### src/rtl/saph_fpu_pkg.sv
// Shared FPU operation types used by the FPU arbiter and its requesters.
package saph_fpu_pkg;

  localparam int unsigned FPU_FLOAT_W = 32;

  typedef enum logic [1:0] {
    FPU_ADD = 2'b00,
    FPU_SUB = 2'b01,
    FPU_MUL = 2'b10,
    FPU_DIV = 2'b11
  } fpu_mode_t;

  typedef struct packed {
    fpu_mode_t                mode;
    logic [FPU_FLOAT_W-1:0]   lhs;
    logic [FPU_FLOAT_W-1:0]   rhs;
  } fpu_req_t;

endpackage

### src/rtl/saph_rr_arbiter.sv
// Combinational round-robin picker: first requester at or after ptr, wrapping.
// Reusable for any shared single-issue unit.
module saph_rr_arbiter #(
  parameter int unsigned N     = 4,
  parameter int unsigned IDX_W = $clog2(N)
) (
  input  logic [N-1:0]     req,
  input  logic [IDX_W-1:0] ptr,
  output logic [N-1:0]     grant,
  output logic [IDX_W-1:0] grant_idx,
  output logic             any
);

  localparam int unsigned SUM_W = IDX_W + 1;

  logic [SUM_W-1:0] sum;

  // ptr < N and offset < N, so one conditional subtract performs the wrap
  always_comb begin
    grant     = '0;
    grant_idx = '0;
    any       = 1'b0;
    sum       = '0;
    for (int unsigned i = 0; i < N; i++) begin
      sum = {1'b0, ptr} + SUM_W'(i);
      if (sum >= SUM_W'(N)) sum = sum - SUM_W'(N);
      if (!any && req[sum[IDX_W-1:0]]) begin
        any                     = 1'b1;
        grant_idx               = sum[IDX_W-1:0];
        grant[sum[IDX_W-1:0]]   = 1'b1;
      end
    end
  end

endmodule

### src/rtl/saph_fpu_arbiter.sv
// Shares one fixed-latency FPU between N_REQ requesters with round-robin issue;
// a requester-ID pipeline matched to the FPU latency steers results back.
module saph_fpu_arbiter
  import saph_fpu_pkg::*;
#(
  parameter int unsigned N_REQ   = 4,
  parameter int unsigned LATENCY = 2,
  parameter int unsigned FLOAT_W = FPU_FLOAT_W
) (
  input  logic                     clk,
  input  logic                     rst,
  input  logic [N_REQ-1:0]         req_valid,
  output logic [N_REQ-1:0]         req_ready,
  input  logic [N_REQ*2-1:0]       req_mode,
  input  logic [N_REQ*FLOAT_W-1:0] req_lhs,
  input  logic [N_REQ*FLOAT_W-1:0] req_rhs,
  output logic [N_REQ-1:0]         rsp_valid,
  output logic [FLOAT_W-1:0]       rsp_res,
  input  logic                     hold,
  output logic                     busy,
  output logic                     err,
  output logic                     fpu_d_trig,
  input  logic                     fpu_d_ready,
  output logic [1:0]               fpu_d_mode,
  output logic [FLOAT_W-1:0]       fpu_d_lhs,
  output logic [FLOAT_W-1:0]       fpu_d_rhs,
  input  logic                     fpu_q_trig,
  input  logic [FLOAT_W-1:0]       fpu_q_res
);

  localparam int unsigned ID_W   = $clog2(N_REQ);
  localparam int unsigned PIPE_W = LATENCY * ID_W;

  fpu_mode_t          mode_a [N_REQ];
  logic [FLOAT_W-1:0] lhs_a  [N_REQ];
  logic [FLOAT_W-1:0] rhs_a  [N_REQ];

  logic [N_REQ-1:0]   eligible;
  logic [N_REQ-1:0]   grant;
  logic [ID_W-1:0]    grant_idx;
  logic               grant_any;

  logic [ID_W-1:0]    rr_ptr_q, rr_ptr_d;
  logic [LATENCY-1:0] vld_q, vld_d;
  logic [PIPE_W-1:0]  id_q, id_d;
  logic               err_q, err_d;

  logic               last_vld;
  logic [ID_W-1:0]    last_id;

  for (genvar g = 0; g < N_REQ; g++) begin : g_unpack
    assign mode_a[g] = fpu_mode_t'(req_mode[2*g +: 2]);
    assign lhs_a[g]  = req_lhs[FLOAT_W*g +: FLOAT_W];
    assign rhs_a[g]  = req_rhs[FLOAT_W*g +: FLOAT_W];
  end

  // No grant while in reset, held off by the sequencer, or FPU stalled
  always_comb begin
    eligible = '0;
    if (rst && !hold && fpu_d_ready) eligible = req_valid;
  end

  saph_rr_arbiter #(
    .N     (N_REQ),
    .IDX_W (ID_W)
  ) u_rr (
    .req       (eligible),
    .ptr       (rr_ptr_q),
    .grant     (grant),
    .grant_idx (grant_idx),
    .any       (grant_any)
  );

  always_comb begin
    req_ready  = grant;
    fpu_d_trig = grant_any;
    fpu_d_mode = '0;
    fpu_d_lhs  = '0;
    fpu_d_rhs  = '0;
    if (grant_any) begin
      fpu_d_mode = mode_a[grant_idx];
      fpu_d_lhs  = lhs_a[grant_idx];
      fpu_d_rhs  = rhs_a[grant_idx];
    end
  end

  // Stage 0 takes the current issue; older stages shift toward the result slot
  always_comb begin
    rr_ptr_d = rr_ptr_q;
    if (grant_any) begin
      rr_ptr_d = (grant_idx == ID_W'(N_REQ - 1)) ? '0 : grant_idx + 1'b1;
    end
    vld_d = LATENCY'({vld_q, grant_any});
    id_d  = PIPE_W'({id_q, grant_idx});
    err_d = err_q | (fpu_q_trig != last_vld);
  end

  assign last_vld = vld_q[LATENCY-1];
  assign last_id  = id_q[PIPE_W-1 -: ID_W];

  always_comb begin
    rsp_valid = '0;
    rsp_res   = '0;
    if (rst && fpu_q_trig && last_vld) begin
      rsp_valid[last_id] = 1'b1;
      rsp_res            = fpu_q_res;
    end
  end

  assign busy = rst && (|vld_q);
  assign err  = err_q;

  always_ff @(posedge clk) begin
    if (!rst) begin
      rr_ptr_q <= '0;
      vld_q    <= '0;
      id_q     <= '0;
      err_q    <= 1'b0;
    end else begin
      rr_ptr_q <= rr_ptr_d;
      vld_q    <= vld_d;
      id_q     <= id_d;
      err_q    <= err_d;
    end
  end

endmodule

### config.mk
export PLATFORM = ihp-sg13g2
export DESIGN_NAME = saph_fpu_arbiter
export DESIGN_NICKNAME = d
export VERILOG_FILES = /design/src/rtl/saph_fpu_pkg.sv /design/src/rtl/saph_rr_arbiter.sv /design/src/rtl/saph_fpu_arbiter.sv
export SDC_FILE = /design/constraint.sdc
export NUM_CORES = 1
export LEC_CHECK = 0
export BUFFER_PORTS_ARGS = -buffer_cell sg13g2_buf_2
export CAP_MARGIN = 40
export CORE_MARGIN = 20
export CORE_UTILIZATION = 35
export CTS_CLUSTER_DIAMETER = 30
export CTS_CLUSTER_SIZE = 8
export DETAILED_ROUTE_END_ITERATION = 10
export PLACE_DENSITY = 0.71
export SLEW_MARGIN = 15
export SYNTH_ARGS = -nofsm -noshare
export SYNTH_HDL_FRONTEND = slang
export SYNTH_SLANG_ARGS = --single-unit
### constraint.sdc
create_clock -name clk -period 1.4 [get_ports clk]
set_clock_uncertainty 0.1 [all_clocks]
set_input_delay 0.21 -clock clk [delete_from_list [all_inputs] [get_ports clk]]
set_output_delay 0.21 -clock clk [all_outputs]
set_load 0.02 [all_outputs]
==> flow_summary.toml, run 1 <==
[run_status]
outcome = "finished, violations left"
failed_checks = "negative setup slack"

[pwr]
power_per_unit_of_standard_cell_area_nw_per_um2 = 125
vdd_ir_drop_max_uv = 3360
leakage_nw = 522
total_power_mw = 1.64

[synthesis]
area_fraction_in_and_or_nand_and_nor_cells_after_synthesis = 0.685
synth_seq_area_share = 0.0631
synthXorXnorAreaFrac = 0.00208
synth_largest_area_cell = "nand4_1"
synth_seq_cells = 9
syn-cell-area_sq_um = 6990
synth.avg_cell_area_sq_um = 12.0
ys.warnings.count = 1
largest_family_of_logic_cells_by_synthesized_area = "simple AND/OR/NAND/NOR gates"
netlist-cell-type-count = 30
synth_top_area_frac = 0.206
synth.top_cells.by_area = "nand4_1 (21%), nand3b_1 (12%), or3_1 (12%)"
synthesized_area_fraction_occupied_by_ao_oa_aoi_and_oai_cells = 0.0262
synthCells = 583
synth_top_flop_cell = "dfrbpq_1"
muxShareOfSynthArea = 0

[sta]
worstMarginPinSlew_ps = 178
rsz0062_at_grt = "yes"
finalWorstPathRequiredPeriod_ps = 1760
fin_crit_sh = 1.25
timing.final.hold_violations = 0
worst_hold_slack_ps = 160
max_slew_margin = 0.929
max_freq_mhz = 570
timing.final.ws_setup_ps = -356
drv_fanout = 0
timing.final.setup_violations = 67
timing.final.max_slew_violations = 0
total_negative_setup_slack_ps = -20330

[cts]
clock_sink_count = 9
clk_pin_slew_ps = 20
clockBufferDepth = 2
h-tree-depth = 1
clk_latency_ps = 120
cts-hold-fix-buffers = 0
clockRootBuffer = "buf_8"
numCtsBuffers = 3
cts_tree = "done"

[drt]
routed_wirelength_um = 31700
detail_route.drc_violations = 0
detailedRoute.firstPassIterationCount = 4
wl_per_cell_um = 27.8
drt_iter0_markers = 453
via_count = 6394
route.detailed.vias_per_inst = 5.61
final_antenna_violating_net_count = 0

[cells_and_area]
area_growth_pct = 87.5
antenna_cells_inserted = 0
layout.cells.non_filler = 1140
count_of_nets_after_finishing = 1446
stdcell_area_sq_um = 13100
drive_above_1_share = 0.497
post-route-util = 0.683

[placed_design]
gp_congestion = 0.636
place.detailed.hpwl_um = 27200
place_area_sq_um = 11700
portBuffers = 413
preCtsSetupSlack_ps = -400
dp_cells = 1122

[global_route]
first_global_vias = 6405
antenna_found_initial = 0
grtUsageTotal = 0.122
grt_max_degree = 9
grt.overflow.total = 0
grt_pass1_wl_um = 46300

[setup_path]
critPathArrivalTime_ps = 1450
critPathCaptureType = "output port"
critical_path_peak_fanout = 8
critical_path_class = "register to output port"
required_ps = 1090
critPathLaunchType = "register"

[die]
fp-row-count = 36
die_area_sq_um = 32900
initial_utilization = 0.364
nWellTaps = 0
area_of_the_placeable_core_sq_um = 19200
die_width_um = 181
io_pins = 414
chip_height_um = 181

[flow_run]
max-cap-violations = 0

[hold_path]
hp-class = "register to register"
==> critical path, stage by stage (launching register included) <==
cell      delay, ps
dfrbpq_2        220
nand2_1          60
a21o_1          120
a221oi_1        150
buf_2           160
buf_16          100
buf_16           80
buf_1            70
nand3b_1         70
nand4_1         140
buf_2           140
==> cell families (layout without fill, tap and decap cells) <==
family	after synthesis	count (layout)
DFF	9	9
buffers and inverters	94	643
xor gates and xnor gates	1	1
and+or+nand+nor	461	461
other	1	9
AOI/OAI and AO/OA	17	17
==> flip-flops by register name, indices dropped and copies added, names as in the netlist <==
register,flops
id_q,4
rr_ptr_q,2
vld_q,2
err,1
==> report_power, final <==
| part | internal [mW] | switching (mW) |
|---|---|---|
| clock | 0.160 | 0.0689 |
| combinational | 0.616 | 0.426 |
| sequential | 0.361 | 0.00555 |
| total | 1.14 | 0.500 |
==> worst paths after layout <==
check              startpoint            to  slack [ps]  cells past startpoint
setup / recovery  rr_ptr_q[1]  fpu_d_lhs[5]        -360                     10
hold / removal        id_q[1]       id_q[3]         160                      1
hold reg to reg       id_q[1]       id_q[3]         160                      1
setup reg to reg  rr_ptr_q[1]       id_q[1]         230                      8
==> routing by layer <==
metal | global-route usage | share of wire | wire length, um
Metal2 | 0.310 | 0.53 | 17000
Metal3 | 0.189 | 0.43 | 13700
Metal4 | 0.00258 | 0.033 | 1040
Metal5 | 0 | 0 | 0
==> Yosys cell counts (9+ instances only) <==
cell,number
nand4_1,132
nand2_1,70
dfrbpq_1,9
buf_16,10
buf_8,22
or3_1,67
buf_4,15
buf_1,17
nand3_1,66
buf_2,22
and2_1,37
nand3b_1,67
==> final cells by class <==
class                           instances  area [sq um]
Timing Repair Buffer                  631          7450
Fill cell                            1032          6100
Multi-Input combinational cell        479          5020
Sequential cell                         9           445
Clock buffer                            3          70.8
Tie cell                                9          65.3
Inverter                                8          47.2
Clock inverter                          1          5.44
==> timing repair <==
| action | CTS | global route |
|---|---|---|
| endpoints found under the setup margin | 68 | 70 |
| endpoints found under the hold margin | 0 | 0 |
| setup buffers | 12 | 4 |
| pin swaps | 99 | 17 |
| resized for setup | 106 | 6 |
==> cell usage in the layout, fill, tap and decap left out, types with 3 or more instances in the layout <==
master    instances
buf_4            19
buf_8            50
tiehi             9
nand4_1         132
buf_1            81
nand3b_1         67
nand2_1          69
and2_1           36
or3_1            67
dfrbpq_1          7
buf_16           30
nand3_1          66
a21o_1            3
a221oi_1          3
nor2b_1           3
nor2_1            6
o21ai_1           7
inv_1             7
buf_2           454
nor3_1            3
No activity file was read; power rests on OpenSTA's default activity.
==> inputs of run 2 (changes only) <==
SKIP_LAST_GASP = 1   (was default)
==> run 2 against run 1 <==
Effect of this change: the run still ends with negative setup slack unresolved; cell count unchanged; total power about the same; sequential share of layout area about the same; fmax about the same; clock power about the same; critical path type unchanged; global-route usage about the same; critical path depth unchanged; worst hold slack unchanged; clock-buffer cell count unchanged; combinational power about the same.
==> flow_summary.toml, run 2 (synthesis gave the netlist of run 1 again) <==
[run_status]
outcome = "finished, violations left"
failed_checks = "negative setup slack"

[cts]
clockRootBuffer = "buf_8"
clk_latency_ps = 120
clock_sink_count = 9
clk_pin_slew_ps = 20
clockBufferDepth = 2
cts_tree = "done"
h-tree-depth = 1
numCtsBuffers = 3
cts-hold-fix-buffers = 0

[pwr]
total_power_mw = 1.64
power_per_unit_of_standard_cell_area_nw_per_um2 = 125
leakage_nw = 522
vdd_ir_drop_max_uv = 3360

[global_route]
grt.overflow.total = 0
grt_pass1_wl_um = 46300
first_global_vias = 6396
antenna_found_initial = 0
grt_max_degree = 9
grtUsageTotal = 0.122

[drt]
wl_per_cell_um = 27.8
route.detailed.vias_per_inst = 5.60
via_count = 6383
routed_wirelength_um = 31700
final_antenna_violating_net_count = 0
drt_iter0_markers = 423
detail_route.drc_violations = 0
detailedRoute.firstPassIterationCount = 5

[placed_design]
gp_congestion = 0.636
portBuffers = 413
place.detailed.hpwl_um = 27200

[sta]
timing.final.ws_setup_ps = -356
timing.final.hold_violations = 0
timing.final.setup_violations = 67
drv_fanout = 0
finalWorstPathRequiredPeriod_ps = 1760
worstMarginPinSlew_ps = 178
max_slew_margin = 0.929
total_negative_setup_slack_ps = -20350
fin_crit_sh = 1.25
timing.final.max_slew_violations = 0
rsz0062_at_grt = "yes"
max_freq_mhz = 569

[setup_path]
critical_path_class = "register to output port"
required_ps = 1090
cp.buffers_inverters = 5
critPathCaptureType = "output port"
critical-path-max-stage-delay_ps = 220
critPathLaunchType = "register"
critical_path_peak_fanout = 8
critPathArrivalTime_ps = 1450
crit_chain = "nand2_1, a21o_1, a221oi_1, buf_2, buf_16, buf_16, buf_1, nand3b_1, nand4_1, buf_2"
critPathSlowestCell = "dfrbpq_2"
worst_path_dominant_cell_family = "buffers and inverters"

[cells_and_area]
area_growth_pct = 87.5
count_of_nets_after_finishing = 1446
layout.cells.most_common = "buf_2"
largest_register_ff_count = 4
drive_above_1_share = 0.496
post-route-util = 0.682
mostFrequentLayoutCells = "buf_2 (453), nand4_1 (132), buf_1 (82), nand2_1 (69)"
antenna_cells_inserted = 0
biggestRegsByFlops = "id_q: 4 flops, rr_ptr_q: 2 flops, vld_q: 2 flops"
largest_register = "id_q"

[die]
nWellTaps = 0
io_pins = 414
initial_utilization = 0.364
die_width_um = 181
fp-row-count = 36
area_of_the_placeable_core_sq_um = 19200
chip_height_um = 181
die_area_sq_um = 32900

[hold_path]
hp-class = "register to register"

[flow_run]
max-cap-violations = 0
run 2: metrics by stage:
| step | hold WS, ps | area, sq um | worst slack, ps | instances |
|---|---|---|---|---|
| after global placement | 151 | 11700 | -356 | 1120 |
| after detailed placement | 155 | 11700 | -400 | 1122 |
| after CTS | 161 | 13100 | -297 | 1138 |
| after global routing | 163 | 13100 | -415 | 1140 |
| after floorplan | 149 | 7120 | -160 | 591 |
| final | 160 | 13100 | -356 | 1140 |
run 2: path summary, 6_finish.rpt:
| kind | slack [ps] | endpoint | start | cells after the start |
|---|---|---|---|---|
| max | -360 | fpu_d_lhs[5] | rr_ptr_q[1] | 10 |
| min | 160 | id_q[3] | id_q[1] | 1 |
| max reg2reg | 230 | id_q[1] | rr_ptr_q[1] | 8 |
| min reg2reg | 160 | id_q[3] | id_q[1] | 1 |
run 2: routing by layer:
layer / wire length (um) / vias to the layer above / track usage
Metal4: 1170 / 0 / 0.00258
Metal5: 0 / - / 0
Metal1: - / 3285 / -
Metal2: 16800 / 2903 / 0.310
Metal3: 13700 / 195 / 0.189
run 2: final cells by class:
class	instances	area [sq um]
clock buffer	3	70.8
clock inverter	1	5.44
timing repair buffer	631	7450
fill	1033	6100
tie	9	65.3
sequential	9	445
inverter	8	47.2
multi-input combinational	479	5020
run 2: what timing repair did:
| item | 4_1_cts | 5_1_grt |
|---|---|---|
| endpoints found under the setup margin | 68 | 70 |
| setup buffers | 12 | 4 |
| gates resized for setup | 106 | 5 |
| pin swaps | 94 | 17 |
run 2: where the power goes:
group	switching [mW]	internal [mW]	total [mW]
combinational	0.425	0.616	1.04
clock	0.0689	0.160	0.229
sequential	0.00555	0.361	0.367
total	0.500	1.14	1.64
==> inputs of run 3 (changes only) <==
PLACE_DENSITY = 0.68   (was 0.71)
TNS_END_PERCENT = 50   (was default)
clock period = 2.1 ns   (was 1.4 ns; I/O delays follow)
==> run 3 against run 2 <==
Effect of this change: the flow now finishes without violations; cell count is 7.0% lower; wire length is 6.1% lower; global-route usage is 0.84 points lower; clock-buffer cell count stayed put; total power is 43% lower; sequential share of layout area is 0.74 points higher; worst setup slack better by 410 ps; final area is 18% lower; largest cell class unchanged; first-iteration DRC count is 13% lower.
==> flow_summary.toml, run 3 (synthesis gave the netlist of run 1 again) <==
[run_status]
outcome = "finished, final reports clean"

[cells_and_area]
layout.cells.non_filler = 1060
area_growth_pct = 53.3
mostFrequentLayoutCells = "buf_2 (456), nand4_1 (132), buf_1 (74), nand2_1 (70)"
largest_register_ff_count = 4
count_of_nets_after_finishing = 1366
largest_register = "id_q"
layout.cells.most_common = "buf_2"
antenna_cells_inserted = 0
drive_above_1_share = 0.458
biggestRegsByFlops = "id_q: 4 flops, rr_ptr_q: 2 flops, vld_q: 2 flops"
stdcell_area_sq_um = 10700

[setup_path]
critical_path_class = "input pin to output port"
critPathArrivalTime_ps = 1630
required_ps = 1680
critPathCaptureType = "output port"
critPathLaunchType = "input pin"
critical_path_peak_fanout = 8
reg_to_reg_slack_setup_ps = 890

[placed_design]
dp_cells = 1054
place_area_sq_um = 10500
portBuffers = 413
place.detailed.hpwl_um = 26600
gp_congestion = 0.646

[die]
area_of_the_placeable_core_sq_um = 19200
fp-row-count = 36
chip_height_um = 181
die_width_um = 181
initial_utilization = 0.364
die_area_sq_um = 32900
io_pins = 414
nWellTaps = 0

[pwr]
power_frac_clock = 0.166
net-switching-power_mw = 0.303
leakage_nw = 598
power.share.sequential = 0.263
sw_frac_of_total = 0.326
power_per_unit_of_standard_cell_area_nw_per_um2 = 86.9
cellInternalPower_mw = 0.627
combPwrFrac = 0.571
vdd_ir_drop_max_uv = 2250

[global_route]
first_global_vias = 5974
grt_pass1_wl_um = 42900
antenna_found_initial = 0
grt.overflow.total = 0
grtUsageTotal = 0.113
grt_max_degree = 9

[sta]
timing.final.setup_violations = 0
fin_crit_sh = 0.972
timing.final.max_slew_violations = 0
worstMarginPinSlew_ps = 277
rsz0062_at_grt = "yes"
finalWorstPathRequiredPeriod_ps = 2040
drv_fanout = 0
max_slew_margin = 0.889
max_freq_mhz = 490
timing.final.hold_violations = 0

[drt]
final_antenna_violating_net_count = 0
wl_per_cell_um = 28.1
routed_wirelength_um = 29800
route.detailed.vias_per_inst = 5.63
detail_route.drc_violations = 0
drt-metal2-wl_um = 15200
detailedRoute.firstPassIterationCount = 4
route.metal3.wl_um = 13500
via_count = 5964
drt_iter0_markers = 369
route.metal4.wl_um = 1050

[flow_run]
max-cap-violations = 0

[cts]
clk_pin_slew_ps = 20
clk_latency_ps = 130
clockBufferDepth = 2
clock_sink_count = 9
cts_tree = "done"
clockRootBuffer = "buf_8"
h-tree-depth = 1
numCtsBuffers = 3
cts-hold-fix-buffers = 0

[hold_path]
hp-class = "register to register"
==> run 3: changes by cell type in the layout (fill, tap and decap cells not counted), moves of 3 or more <==
cell,previous run,this run
buf_16,30,0
buf_2,453,456
buf_4,19,8
buf_8,50,16
buf_1,82,74
==> run 3: stage by stage <==
stage                     total power, mW  setup slack (ps)  hold WS (ps)  TNS, ps   util
after floorplan                     0.533               308           149        0      -
after global placement              0.763              13.5           151        0  0.548
after detailed placement            0.765              26.0           155        0  0.548
after CTS                           0.921              7.85           162        0  0.552
after global routing                0.984             -49.3           173    -80.6  0.558
final                               0.931              57.8           162        0  0.558
==> run 3: worst max-delay path: stages <==
cell      delay (ps)
buf_2             80
nand2_1           60
a21o_1           120
a221oi_1         200
buf_2            170
buf_8            100
buf_1            140
or3_1            140
nand4_1          160
buf_2            150
==> run 3: timing repair <==
item                                    in CTS  in global routing
setup buffers                                0                  2
gates resized for setup                      0                 32
endpoints found under the setup margin       0                 58
==> run 3: worst paths after layout <==
path	from	to	cells past startpoint
hold / removal	id_q[1]	id_q[3]	1
hold reg to reg	id_q[1]	id_q[3]	1
setup / recovery	req_valid[3]	fpu_d_rhs[18]	10
setup reg to reg	rr_ptr_q[1]	rr_ptr_q[0]	6
==> run 3: layout make-up <==
type | instances | area, sq um
clock inverters | 1 | 5.44
fillers | 1197 | 8490
tie cells | 9 | 65.3
repair buffers | 551 | 5100
multi-input cells | 479 | 4990
inverters | 8 | 45.4
clock buffers | 3 | 70.8
flip-flops and latches | 9 | 443
==> run 3: power by group through the flow <==
stage | sequential [mW] | clock [mW] | combinational, mW
finish | 0.245 | 0.154 | 0.532
detailed placement | 0.246 | 0 | 0.519
global placement | 0.246 | 0 | 0.517
CTS | 0.244 | 0.156 | 0.521
global route | 0.245 | 0.165 | 0.574
floorplan | 0.244 | 0 | 0.289
==> run 3: layer usage <==
| layer | GRT usage | part of all wire | up-vias |
|---|---|---|---|
| Metal5 | 0 | 0.0011 | - |
| Metal4 | 0.00285 | 0.035 | 2 |
| Metal3 | 0.187 | 0.45 | 168 |
| Metal2 | 0.273 | 0.51 | 2673 |
| Metal1 | - | - | 3121 |
